--- config.mk ---
export PLATFORM = ihp-sg13g2
export DESIGN_NAME = pipe_stage_chain
export DESIGN_NICKNAME = d
export VERILOG_FILES = /design/src/rtl/pipeline_pkg.sv /design/src/rtl/pipe_stage.sv /design/src/rtl/pipe_stage_chain.sv
export SDC_FILE = /design/constraint.sdc
export NUM_CORES = 1
export LEC_CHECK = 0
export BUFFER_PORTS_ARGS = -buffer_cell sg13g2_buf_4
export CORE_ASPECT_RATIO = 1.5
export CORE_MARGIN = 20
export CORE_UTILIZATION = 44
export DETAILED_ROUTE_END_ITERATION = 8
export PLACE_DENSITY_LB_ADDON = 0.25
export SLEW_MARGIN = 10
export SYNTH_ARGS = -nofsm -noshare
export SYNTH_HDL_FRONTEND = slang
export SYNTH_SLANG_ARGS = --single-unit
export TNS_END_PERCENT = 50
--- constraint.sdc ---
create_clock -name clk -period 1.6 [get_ports clk]
set_input_delay 0.08 -clock clk [delete_from_list [all_inputs] [get_ports clk]]
set_output_delay 0.08 -clock clk [all_outputs]
set_load 0.005 [all_outputs]
--- src/rtl/pipeline_pkg.sv ---
// pipeline_pkg: control-bundle layout and helpers shared by the pipeline register chain.
//   ctrl_t  - packed WB/M/EX control bundle, MSB first (RegWrite .. spare)
//   CTRL_W  - width of the control bundle
//   popcount8 - number of set bits in an 8-bit vector (covers STAGES up to 8)
package pipeline_pkg;

    typedef struct packed {
        logic       reg_write;
        logic       mem_to_reg;
        logic       branch;
        logic       mem_read;
        logic       mem_write;
        logic       reg_dst;
        logic [1:0] alu_op;
        logic       alu_src;
        logic       spare;
    } ctrl_t;

    localparam int CTRL_W = $bits(ctrl_t);

    function automatic logic [3:0] popcount8(input logic [7:0] v);
        logic [3:0] n;
        n = '0;
        for (int i = 0; i < 8; i++) n = n + {3'b000, v[i]};
        return n;
    endfunction

endpackage

--- src/rtl/pipe_stage.sv ---
// pipe_stage: one pipeline register holding valid/data/ctrl with load, bubble and hold.
//   clk, reset     - clock, synchronous active-low reset (clears valid and ctrl)
//   load           - take the source entry this edge
//   bubble         - kill this stage this edge (wins over load and hold)
//   src_valid/data/ctrl - entry offered by the previous stage or the chain input
//   valid_nx       - valid value this stage will hold after the edge
//   valid/data/ctrl - current contents; ctrl is zero whenever valid is zero
module pipe_stage
    import pipeline_pkg::*;
#(
    parameter int DATA_W = 32,
    parameter int CTRL_W = pipeline_pkg::CTRL_W
) (
    input  logic              clk,
    input  logic              reset,
    input  logic              load,
    input  logic              bubble,
    input  logic              src_valid,
    input  logic [DATA_W-1:0] src_data,
    input  logic [CTRL_W-1:0] src_ctrl,
    output logic              valid_nx,
    output logic              valid,
    output logic [DATA_W-1:0] data,
    output logic [CTRL_W-1:0] ctrl
);
    logic              valid_q, valid_d;
    logic [DATA_W-1:0] data_q, data_d;
    logic [CTRL_W-1:0] ctrl_q, ctrl_d;

    always_comb begin
        valid_d = bubble ? 1'b0 : load ? src_valid : valid_q;
        ctrl_d  = bubble ? '0 : load ? (src_valid ? src_ctrl : '0) : ctrl_q;
        data_d  = load ? src_data : data_q;
    end

    always_ff @(posedge clk) begin
        if (!reset) begin
            valid_q <= 1'b0;
            ctrl_q  <= '0;
        end else begin
            valid_q <= valid_d;
            ctrl_q  <= ctrl_d;
        end
    end

    // Payload is qualified by valid, so it carries no reset.
    always_ff @(posedge clk) data_q <= data_d;

    assign valid_nx = valid_d;
    assign valid    = valid_q;
    assign data     = data_q;
    assign ctrl     = ctrl_q;

endmodule

--- src/rtl/pipe_stage_chain.sv ---
// pipe_stage_chain: STAGES-deep valid/ready pipeline with per-stage stall and flush.
//   clk, reset            - clock, synchronous active-low reset
//   in_valid/data/ctrl    - upstream entry; in_ready = stage 0 accepts
//   stall[i], flush[i]    - hold / kill request for stage i (flush wins)
//   out_valid/data/ctrl   - last stage; out_ctrl is zero when out_valid is low
//   out_ready             - downstream accepts
//   occupancy             - registered count of valid stages
//   drop_cnt              - saturating count of valid entries killed by flush
module pipe_stage_chain
    import pipeline_pkg::*;
#(
    parameter int DATA_W = 32,
    parameter int CTRL_W = pipeline_pkg::CTRL_W,
    parameter int STAGES = 4
) (
    input  logic                         clk,
    input  logic                         reset,
    input  logic                         in_valid,
    input  logic [DATA_W-1:0]            in_data,
    input  logic [CTRL_W-1:0]            in_ctrl,
    output logic                         in_ready,
    input  logic [STAGES-1:0]            stall,
    input  logic [STAGES-1:0]            flush,
    output logic                         out_valid,
    output logic [DATA_W-1:0]            out_data,
    output logic [CTRL_W-1:0]            out_ctrl,
    input  logic                         out_ready,
    output logic [$clog2(STAGES+1)-1:0]  occupancy,
    output logic [15:0]                  drop_cnt
);
    localparam int OCC_W = $clog2(STAGES+1);

    logic [STAGES:0]   acc;
    logic [STAGES-1:0] hold, valid, valid_nx, src_valid;
    logic [DATA_W-1:0] data [STAGES];
    logic [CTRL_W-1:0] ctrl [STAGES];
    logic [OCC_W-1:0]  occ_q, occ_d;
    logic [15:0]       drop_cnt_q, drop_cnt_d;
    logic [16:0]       drop_sum;

    // Ready ripples from the output back toward the input.
    always_comb begin
        acc = '0;
        hold = '0;
        acc[STAGES] = out_ready;
        for (int i = STAGES - 1; i >= 0; i--) begin
            hold[i] = !flush[i] && (stall[i] || (valid[i] && !acc[i+1]));
            acc[i] = !hold[i];
        end
    end

    // An entry only moves forward if its stage lets go of it and is not being killed.
    always_comb begin
        src_valid = '0;
        src_valid[0] = in_valid;
        for (int i = 1; i < STAGES; i++) src_valid[i] = valid[i-1] && acc[i-1] && !flush[i-1];
    end

    for (genvar g = 0; g < STAGES; g++) begin : g_stage
        logic [DATA_W-1:0] sd;
        logic [CTRL_W-1:0] sc;
        if (g == 0) begin : g_head
            assign sd = in_data;
            assign sc = in_ctrl;
        end else begin : g_body
            assign sd = data[g-1];
            assign sc = ctrl[g-1];
        end
        pipe_stage #(.DATA_W(DATA_W), .CTRL_W(CTRL_W)) u_stage (
            .clk       (clk),
            .reset     (reset),
            .load      (acc[g]),
            .bubble    (flush[g]),
            .src_valid (src_valid[g]),
            .src_data  (sd),
            .src_ctrl  (sc),
            .valid_nx  (valid_nx[g]),
            .valid     (valid[g]),
            .data      (data[g]),
            .ctrl      (ctrl[g])
        );
    end

    always_comb begin
        occ_d = OCC_W'(popcount8(8'(valid_nx)));
        drop_sum = {1'b0, drop_cnt_q} + 17'(popcount8(8'(valid & flush)));
        drop_cnt_d = drop_sum[16] ? 16'hFFFF : drop_sum[15:0];
    end

    always_ff @(posedge clk) begin
        if (!reset) begin
            occ_q      <= '0;
            drop_cnt_q <= '0;
        end else begin
            occ_q      <= occ_d;
            drop_cnt_q <= drop_cnt_d;
        end
    end

    assign in_ready  = acc[0];
    assign out_valid = valid[STAGES-1];
    assign out_data  = data[STAGES-1];
    assign out_ctrl  = valid[STAGES-1] ? ctrl[STAGES-1] : '0;
    assign occupancy = occ_q;
    assign drop_cnt  = drop_cnt_q;

endmodule

==> impl_metrics.env, run 1 <==
export IMPL_seq_area_um2=9360
export IMPL_violations="fanout limit"
export IMPL_gp_congestion=0.517
export IMPL_die_area_um2=51000
export IMPL_ios=117
export IMPL_numCtsBuffers=49
export IMPL_ir_drop_uv=5000
export IMPL_multiInputGateArea_um2=5010
export IMPL_path_max_fanout=7
export IMPL_r2r_start="g_stage[3].u_stage.valid$_SDFF_PN0_"
export IMPL_fmax_mhz=659
export IMPL_syn_inst=676
export IMPL_netlist_area_um2=15100
export IMPL_crit_path_start_kind="flip-flop"
export IMPL_yosysWarnings=1
export IMPL_grt_overflow_total=0
export IMPL_fillers=1642
export IMPL_clock_path_buffers=3
export IMPL_finalCritPeriodShare=0.949
export IMPL_min_to="g_stage[0].u_stage.ctrl[1]$_SDFFE_PP0N_"
export IMPL_hp_start="flush[0]"
export IMPL_worstPathArrival_ns=1.44
export IMPL_postSynthAreaPerCell_um2=22.3
export IMPL_drc=0
export IMPL_whs_path_depth=4
export IMPL_syn_to_final_growth_pct=36.6
export IMPL_tightest_slew_ns=0.421
export IMPL_ys_seq_area_frac=0.621
export IMPL_stdcell_area_um2=20600
export IMPL_p_leak_uw=0.974
export IMPL_place_inst=996
export IMPL_fanout_violations=1
export IMPL_htreeDepth=5
export IMPL_clk_pin_slew_worst_paths_ns=0.03
export IMPL_synth_main_ff_cell="dfrbpq_1"
export IMPL_antenna_found_initial=0
export IMPL_dieWidth_um=191
export IMPL_period_minus_slack_ns=1.52
export IMPL_slew_viol_final=0
export IMPL_ant_nets=0
export IMPL_yosys_top_cells_count="dfrbpq_1 (191), mux2_1 (128), a21oi_1 (46), o21ai_1 (39), buf_1 (34)"
export IMPL_p_total_uw=12300
export IMPL_first_global_vias=6174
export IMPL_worstSetupPathType="flip-flop to output port"
export IMPL_fin_ws_ns=0.0822
export IMPL_grt_pass1_wl_um=41500
export IMPL_num_antenna_cells=0
export IMPL_hold_violations=0
export IMPL_vias=5799
export IMPL_start_util=0.448
export IMPL_powerDensity_nw_per_um2=596
export IMPL_wl_per_cell_um=23.8
export IMPL_clock_sinks=191
export IMPL_placed_cell_area_um2=18100
export IMPL_dr_pass1_iters=4
export IMPL_cts_root_buffer="buf_8"
export IMPL_synth_seq_cells=191
export IMPL_dpl_hpwl_um=20000
export IMPL_fin_nets=1165
export IMPL_drt_iter0_markers=268
export IMPL_cts_tree="built"
export IMPL_insertion_delay_ns=0.37
export IMPL_tap_cells=0
export IMPL_yosysMostFrequentCell="dfrbpq_1"
export IMPL_drt_wl_total_um=26400
export IMPL_synth_top_cell_area_share=0.621
export IMPL_crit_required_ns=1.52
export IMPL_endpoint_kind="output port"
export IMPL_fp_row_count=59
export IMPL_maxCapViolations=0
export IMPL_slew_limit_headroom=0.832
export IMPL_yosys_area_top_type="dfrbpq_1"
export IMPL_layout_drive_gt1_share=0.171
export IMPL_drt_vias_per_instance=5.22
export IMPL_core_um2=33600
export IMPL_r2r_end="drop_cnt[2]$_SDFF_PN0_"
export IMPL_ys_types=32
export IMPL_setup_viol=0
export IMPL_r2r_cells=8
export IMPL_die_h_um=267
export IMPL_ys_top_cells_by_area="dfrbpq_1 (62%), mux2_1 (15%), a21oi_1 (2.8%)"
export IMPL_finalNonFillerCells=1110
export IMPL_fin_util=0.612
export IMPL_status="finished, violations left"
export IMPL_rrSetupSlack_ns=0.11
export IMPL_grt_use_total=0.0706
export IMPL_place_ws_ns=0.0219
export IMPL_grt_max_degree=17
export IMPL_hold_class="input pin to flip-flop"
export IMPL_io_buffers=116
export IMPL_clock_skew_ns=0.00391
[worst max-delay path, stage by stage (launching register included)]
cell	delay [ns]
dfrbpq_2	0.21
nand2b_1	0.09
a21oi_2	0.09
nand4_1	0.15
a21oi_1	0.14
o21ai_1	0.11
buf_8	0.11
buf_8	0.09
buf_4	0.07
[layer usage]
| metal | up-vias | routed length, µm | GRT usage |
|---|---|---|---|
| Metal5 | - | 0 | 0 |
| Metal2 | 2473 | 15500 | 0.191 |
| Metal3 | 84 | 10400 | 0.100 |
| Metal4 | 0 | 515 | 0.0000864 |
| Metal1 | 3242 | - | - |
[per-stage QoR]
step	setup TNS [ns]	hold WS, ns
floorplan	0	0.196
global placement	0	0.272
detailed placement	0	0.274
CTS	0	0.00625
global route	-0.0160	0.00950
finish	0	0.0298
[area by class of cell]
class / instances / share of cell area
inverter: 21 / 0.00555
timing repair buffer: 250 / 0.155
clock inverter: 1 / 0.000264
clock buffer: 49 / 0.0731
multi-input combinational: 407 / 0.244
sequential: 191 / 0.455
tie: 191 / 0.0673
[how the worst max path moves through the flow]
stage / start / endpoint / slack, ns / depth (start not counted)
floorplan: g_stage[0].u_stage.valid$_SDFF_PN0_ / drop_cnt[5]$_SDFF_PN0_ / 0.31 / 8
global placement: g_stage[3].u_stage.valid$_SDFF_PN0_ / drop_cnt[0]$_SDFF_PN0_ / 0.12 / 7
detailed placement: g_stage[3].u_stage.valid$_SDFF_PN0_ / drop_cnt[2]$_SDFF_PN0_ / 0.02 / 7
CTS: g_stage[2].u_stage.valid$_SDFF_PN0_ / in_ready / 0.007 / 7
global route: g_stage[3].u_stage.valid$_SDFF_PN0_ / in_ready / -0.02 / 8
finish: g_stage[3].u_stage.valid$_SDFF_PN0_ / in_ready / 0.08 / 8
[cells in the final DEF (no fill, tap or decap)]
cell type      Yosys  layout
and4_1             3       3
buf_8              6      37
dfrbpq_2           0       3
a22oi_1           14      14
dlygate4sd3_1      0      49
or2_1              1       1
a21oi_2            0       2
nand2b_1           4       4
or3_1              4       4
nor2_1            30      30
and3_1             3       3
nor3_1            17      17
nand4_1           31      31
nor2b_1            3       2
buf_2             11      11
buf_16             1      16
inv_1             21      22
buf_4              4     118
o21ai_1           39      39
tiehi              1     191
xor2_1             1       1
a21oi_1           46      44
mux2_1           128     128
dfrbpq_1         191     188
buf_1             34      68
nand3b_1           2       2
nand3_1           17      17
a221oi_1           7       7
nor2_2             1       1
a21o_1             3       3
xnor2_1            7       7
and2_1            15      15
nor4_1             6       6
nand2_1           24      24
nor2b_2            0       1
nor3_2             1       1
[power breakdown]
part | internal [µW] | total [µW] | switching [µW]
Combinational | 537 | 827 | 290
Clock | 2970 | 4370 | 1410
Sequential | 6920 | 7070 | 152
Total | 10400 | 12300 | 1850
[sequential cells by signal, summed over array words and instances (netlist names)]
signal and flops:
g_stage.u_stage.ctrl 40, drop_cnt 16, occupancy 3, g_stage.u_stage.valid 4
g_stage.u_stage.data 128
[logic make-up after synthesis]
group                  share of synthesized area
flip-flops                                 0.621
AND/OR/NAND/NOR                           0.0993
multiplexers                               0.154
AO/OA/AOI/OAI                             0.0705
buffers and inverters                     0.0468
XOR/XNOR                                 0.00771
other                                   0.000482
[timing repair]
| item | 4_1_cts | 5_1_grt |
|---|---|---|
| hold endpoints to repair | 48 | 0 |
| resized for setup | 7 | 3 |
| endpoints found under the setup margin | 1 | 13 |
| setup buffers | 1 | 14 |
| hold buffers | 49 | 0 |
| pin swaps | 1 | 6 |
Power figures use the tool's default switching activity.
==> run 2: changes to the inputs <==
PLACE_DENSITY_LB_ADDON = 0.15   (was 0.25)
==> run 2 against run 1 <==
Effect of this change: the flow still finishes with violations (fanout limit); total power about the same; global-route usage down 0.26 points; clock power about the same; combinational power down 2%; via count down 0.67%; cell count down 0.90%.
==> impl_metrics.env, run 2 (synthesis gave the netlist of run 1 again) <==
export IMPL_drt_wl_total_um=25400
export IMPL_tap_cells=0
export IMPL_htreeDepth=5
export IMPL_fmax_mhz=649
export IMPL_hold_class="input pin to flip-flop"
export IMPL_hp_start="stall[0]"
export IMPL_clock_skew_ns=0.00438
export IMPL_place_inst=991
export IMPL_finalNonFillerCells=1100
export IMPL_p_leak_uw=0.969
export IMPL_crit_required_ns=1.52
export IMPL_internal_power_uw=10400
export IMPL_hold_violations=0
export IMPL_fin_nets=1155
export IMPL_vias=5760
export IMPL_power_switching_uw=1860
export IMPL_setup_viol=0
export IMPL_final_cell_mix="tiehi (191), dfrbpq_1 (188), mux2_1 (128)"
export IMPL_r2r_start="g_stage[3].u_stage.valid$_SDFF_PN0_"
export IMPL_dpl_hpwl_um=19400
export IMPL_worstSetupPathType="flip-flop to output port"
export IMPL_fin_hold_ws_ns=0.0273
export IMPL_fp_row_count=59
export IMPL_min_to="g_stage[1].u_stage.ctrl[1]$_SDFFE_PP0N_"
export IMPL_ir_drop_uv=5710
export IMPL_drc=0
export IMPL_slew_viol_final=0
export IMPL_ios=117
export IMPL_maxCapViolations=0
export IMPL_finalCritPeriodShare=0.963
export IMPL_endpoint_kind="output port"
export IMPL_gp_congestion=0.521
export IMPL_core_um2=33600
export IMPL_powerDensity_nw_per_um2=599
export IMPL_cts_tree="built"
export IMPL_first_global_vias=6151
export IMPL_path_cells="nand2b_1 > a21oi_2 > nand4_1 > a21oi_2 > o21ai_1 > buf_2 > buf_8 > buf_4"
export IMPL_clock_sinks=191
export IMPL_crit_path_start_kind="flip-flop"
export IMPL_die_area_um2=51000
export IMPL_period_minus_slack_ns=1.54
export IMPL_ant_nets=0
export IMPL_die_h_um=267
export IMPL_crit_path_max_incr_delay_ns=0.19
export IMPL_rrSetupSlack_ns=0.07
export IMPL_r2r_cells=10
export IMPL_slowest_stage="dfrbpq_2"
export IMPL_pwr_share_comb=0.066
export IMPL_slew_limit_headroom=0.834
export IMPL_syn_to_final_growth_pct=36.1
export IMPL_path_max_fanout=6
export IMPL_antenna_found_initial=0
export IMPL_grt_pass1_wl_um=39900
export IMPL_cpLargestDelayFamily="compound AO/OA/AOI/OAI gates"
export IMPL_layout_drive_gt1_share=0.175
export IMPL_cts_root_buffer="buf_8"
export IMPL_io_buffers=116
export IMPL_critPathBufInv=3
export IMPL_violations="fanout limit"
export IMPL_drt_vias_per_instance=5.24
export IMPL_largest_reg_flops=128
export IMPL_dr_pass1_iters=4
export IMPL_r2r_end="g_stage[0].u_stage.data[19]$_DFFE_PN_"
export IMPL_status="finished, violations left"
export IMPL_grt_max_degree=17
export IMPL_clkPwrFrac=0.358
export IMPL_whs_path_depth=4
export IMPL_start_util=0.448
export IMPL_clk_pin_slew_worst_paths_ns=0.03
export IMPL_swShare=0.151
export IMPL_fin_util=0.610
export IMPL_wl_per_cell_um=23.1
export IMPL_tightest_slew_ns=0.416
export IMPL_drt_iter0_markers=236
export IMPL_numCtsBuffers=49
export IMPL_insertion_delay_ns=0.37
export IMPL_dieWidth_um=191
export IMPL_fanout_violations=1
export IMPL_cpMostUsedCell="a21oi_2"
export IMPL_grt_overflow_total=0
export IMPL_clock_path_buffers=3
export IMPL_grt_use_total=0.0680
export IMPL_num_antenna_cells=0
export IMPL_layout_commonest_cell="tiehi"
export IMPL_worstPathArrival_ns=1.46
export IMPL_seqPwrFrac=0.576
-- run 2: changes by cell type in the layout (fill, tap and decap cells not counted), sizes merged --
cell	previous run	this run
buf	250	240
-- run 2: metrics by stage --
| step | instance area, µm² | setup TNS, ns | setup WS, ns | total power [µW] |
|---|---|---|---|---|
| CTS | 20400 | 0 | 0.0101 | 12400 |
| floorplan | 16400 | 0 | 0.310 | 7480 |
| detailed placement | 18100 | 0 | 0.0664 | 7860 |
| global route | 20500 | -0.0945 | -0.0472 | 12700 |
| global placement | 18100 | 0 | 0.107 | 7840 |
| finish | 20500 | 0 | 0.0589 | 12300 |
-- run 2: layout make-up --
cell class / count / area [µm²]
fill: 1687 / 13100
clock buffer: 49 / 1500
tie: 191 / 1390
multi-input combinational: 407 / 5020
inverter: 21 / 114
clock inverter: 1 / 5.44
timing repair buffer: 240 / 3120
sequential: 191 / 9360
-- run 2: worst reg2reg max path, delay by kind of cell, from the launching register on --
kind | cells | stage delay, ns
buf+inv | 4 | 0.44
compound gates | 3 | 0.32
mux | 1 | 0.16
simple gates | 2 | 0.29
flops | 1 | 0.19
-- run 2: worst max-delay path by stage --
stage | depth (start not counted) | end | startpoint
detailed placement | 7 | g_stage[0].u_stage.data[25]$_DFFE_PN_ | g_stage[2].u_stage.valid$_SDFF_PN0_
global placement | 7 | occupancy[0]$_SDFF_PN0_ | g_stage[3].u_stage.valid$_SDFF_PN0_
floorplan | 8 | drop_cnt[5]$_SDFF_PN0_ | g_stage[0].u_stage.valid$_SDFF_PN0_
finish | 8 | in_ready | g_stage[3].u_stage.valid$_SDFF_PN0_
CTS | 7 | in_ready | g_stage[2].u_stage.valid$_SDFF_PN0_
global route | 8 | in_ready | g_stage[3].u_stage.valid$_SDFF_PN0_
-- run 2: what timing repair did --
action	4_1_cts	5_1_grt
hold buffers	49	0
pin swaps	2	8
setup buffers	3	7
gates cloned	0	0
resized for setup	7	6
setup endpoints to repair	1	24
hold endpoints to repair	49	0
-- run 2: power by group through the flow --
stage,logic [µW],registers [µW],clock network (µW)
2_1_floorplan,412,7070,0
3_3_place_gp,721,7120,0
3_5_place_dp,731,7130,0
4_1_cts,815,7080,4480
5_1_grt,891,7100,4680
6_report,811,7070,4400
-- run 2: metal layers --
metal | global-route usage | part of all wire | wire length [µm]
Metal2 | 0.177 | 0.57 | 14400
Metal3 | 0.102 | 0.42 | 10500
Metal4 | 0.00147 | 0.019 | 493
Metal5 | 0 | 0 | 0
==> run 3: changes to the inputs <==
BUFFER_PORTS_ARGS = not set   (was -buffer_cell sg13g2_buf_4)
DONT_BUFFER_PORTS = 1   (was not set)
==> run 3 against run 2 <==
Effect of this change: the flow finishes with violations (hold timing, fanout limit); sequential power barely moved; register-to-register slack better by 0.04 ns; clock power barely moved; cell count shrank 10%; critical path depth is 2 higher; clock skew up 0.0020 ns; largest cell class unchanged.
==> impl_metrics.env, run 3 (synthesis gave the netlist of run 1 again) <==
export IMPL_status="finished, violations left"
export IMPL_violations="hold timing, fanout limit"
export IMPL_fillers=1730
export IMPL_p_leak_uw=1.05
export IMPL_seqPwrFrac=0.590
export IMPL_use_metal4=0.00121
export IMPL_rsz0062_at_grt="true"
export IMPL_fin_nets=1045
export IMPL_layout_drive_gt1_share=0.0768
export IMPL_clock_sinks=191
export IMPL_setup_viol=0
export IMPL_clock_skew_ns=0.00637
export IMPL_largest_reg_flops=128
export IMPL_hold_violations=10
export IMPL_metal2_usage=0.188
export IMPL_fmax_mhz=669
export IMPL_htreeDepth=5
export IMPL_period_minus_slack_ns=1.49
export IMPL_worstPathArrival_ns=1.74
export IMPL_drt_iter0_markers=265
export IMPL_drt_vias_per_instance=5.54
export IMPL_slew_viol_final=0
export IMPL_finalCritPeriodShare=0.934
export IMPL_hold_class="input pin to flip-flop"
export IMPL_vias=5484
export IMPL_crit_path_max_incr_delay_ns=0.21
export IMPL_start_util=0.448
export IMPL_tightest_slew_ns=0.409
export IMPL_grt_pass1_wl_um=40700
export IMPL_fp_row_count=59
export IMPL_crit_required_ns=1.85
export IMPL_swShare=0.150
export IMPL_cts_root_buffer="buf_8"
export IMPL_path_cells="nand2b_1 > a21oi_2 > nand4_1 > buf_2 > a21oi_2 > o21ai_1 > buf_1 > buf_1 > buf_2 > mux2_1"
export IMPL_final_cell_mix="tiehi (191), dfrbpq_1 (189), mux2_1 (128)"
export IMPL_num_antenna_cells=0
export IMPL_die_h_um=267
export IMPL_pwr_share_comb=0.046
export IMPL_p_total_uw=12000
export IMPL_syn_to_final_growth_pct=25.3
export IMPL_dpl_hpwl_um=20000
export IMPL_multiInputGateArea_um2=5020
export IMPL_die_area_um2=51000
export IMPL_ios=117
export IMPL_seq_area_um2=9360
export IMPL_io_buffers=0
export IMPL_endpoint_kind="flip-flop"
export IMPL_worstSetupPathType="flip-flop to flip-flop"
export IMPL_grt_max_degree=17
export IMPL_antenna_found_initial=0
export IMPL_ant_nets=0
export IMPL_slew_limit_headroom=0.837
export IMPL_layout_commonest_cell="tiehi"
export IMPL_crit_path_start_kind="flip-flop"
export IMPL_core_um2=33600
export IMPL_fin_hold_ws_ns=-0.116
export IMPL_internal_power_uw=10200
export IMPL_cts_tree="built"
export IMPL_slowest_stage="dfrbpq_2"
export IMPL_clock_path_buffers=3
export IMPL_maxCapViolations=0
export IMPL_power_switching_uw=1800
export IMPL_insertion_delay_ns=0.37
export IMPL_gp_congestion=0.526
export IMPL_first_global_vias=5774
export IMPL_ir_drop_uv=4850
export IMPL_powerDensity_nw_per_um2=637
export IMPL_stdcell_area_um2=18900
export IMPL_grt_use_total=0.0697
export IMPL_wl_per_cell_um=26.5
export IMPL_dieWidth_um=191
export IMPL_drt_wl_total_um=26300
export IMPL_grt_most_used_layer="Metal2"
export IMPL_clkPwrFrac=0.364
export IMPL_dr_pass1_iters=4
export IMPL_fanout_violations=1
export IMPL_grt_overflow_total=0
export IMPL_numCtsBuffers=49
export IMPL_drc=0
export IMPL_use_metal3=0.0988
export IMPL_placed_cell_area_um2=16300
export IMPL_clk_pin_slew_worst_paths_ns=0.03
export IMPL_tap_cells=0
export IMPL_path_max_fanout=8
[run 3: through the flow]
stage	instances	setup WS [ns]	utilization	hold slack (ns)	setup TNS [ns]
2_1_floorplan	866	0.310	-	0.196	0
3_3_place_gp	871	0.0742	0.486	0.187	0
3_5_place_dp	871	-0.0344	0.486	0.187	-0.322
4_1_cts	979	0.0187	0.558	-0.124	0
5_1_grt	990	-0.0127	0.562	-0.128	-0.0234
6_report	990	0.106	0.562	-0.116	0
[run 3: what timing repair did]
item	4_1_cts	5_1_grt
hold buffers	51	1
gates resized for setup	4	10
setup buffers	7	7
pin swaps	3	7
hold endpoints to repair	74	11
cloned	0	0
endpoints found under the setup margin	29	72
[run 3: worst paths after layout]
| path | start | end | slack [ns] | depth (start not counted) |
|---|---|---|---|---|
| max | g_stage[3].u_stage.valid$_SDFF_PN0_ | g_stage[0].u_stage.data[20]$_DFFE_PN_ | 0.11 | 10 |
| min | stall[1] | g_stage[1].u_stage.ctrl[1]$_SDFFE_PP0N_ | -0.12 | 2 |
| min reg2reg | g_stage[2].u_stage.ctrl[2]$_SDFFE_PP0N_ | g_stage[2].u_stage.ctrl[2]$_SDFFE_PP0N_ | 0.29 | 2 |
| max reg2reg | g_stage[3].u_stage.valid$_SDFF_PN0_ | g_stage[0].u_stage.data[20]$_DFFE_PN_ | 0.11 | 10 |
[run 3: final cells by class]
cell class / instances / area share
clock buffers: 49 / 0.0797
clock inverters: 1 / 0.000288
inverters: 21 / 0.00606
multi-input cells: 407 / 0.266
flip-flops and latches: 191 / 0.496
tie cells: 191 / 0.0734
repair buffers: 130 / 0.0786
[run 3: power groups by stage]
| stage | Sequential [µW] | Combinational [µW] | Clock [µW] |
|---|---|---|---|
| 2_1_floorplan | 7070 | 412 | 0 |
| 3_3_place_gp | 7160 | 442 | 0 |
| 3_5_place_dp | 7170 | 453 | 0 |
| 4_1_cts | 7120 | 548 | 4480 |
| 5_1_grt | 7140 | 616 | 4670 |
| 6_report | 7100 | 555 | 4380 |
[run 3: critical path: cells and delay by family (launching register included)]
family / cells / cell delay, ns
compound gates: 3 / 0.29
buf+inv: 4 / 0.49
flops: 1 / 0.21
mux: 1 / 0.16
simple gates: 2 / 0.21
[run 3: metal layers]
metal	vias up	part of all wire	routed length, µm
Metal5	-	0	0
Metal4	0	0.027	722
Metal3	114	0.39	10400
Metal2	2372	0.58	15200
Metal1	2998	-	-
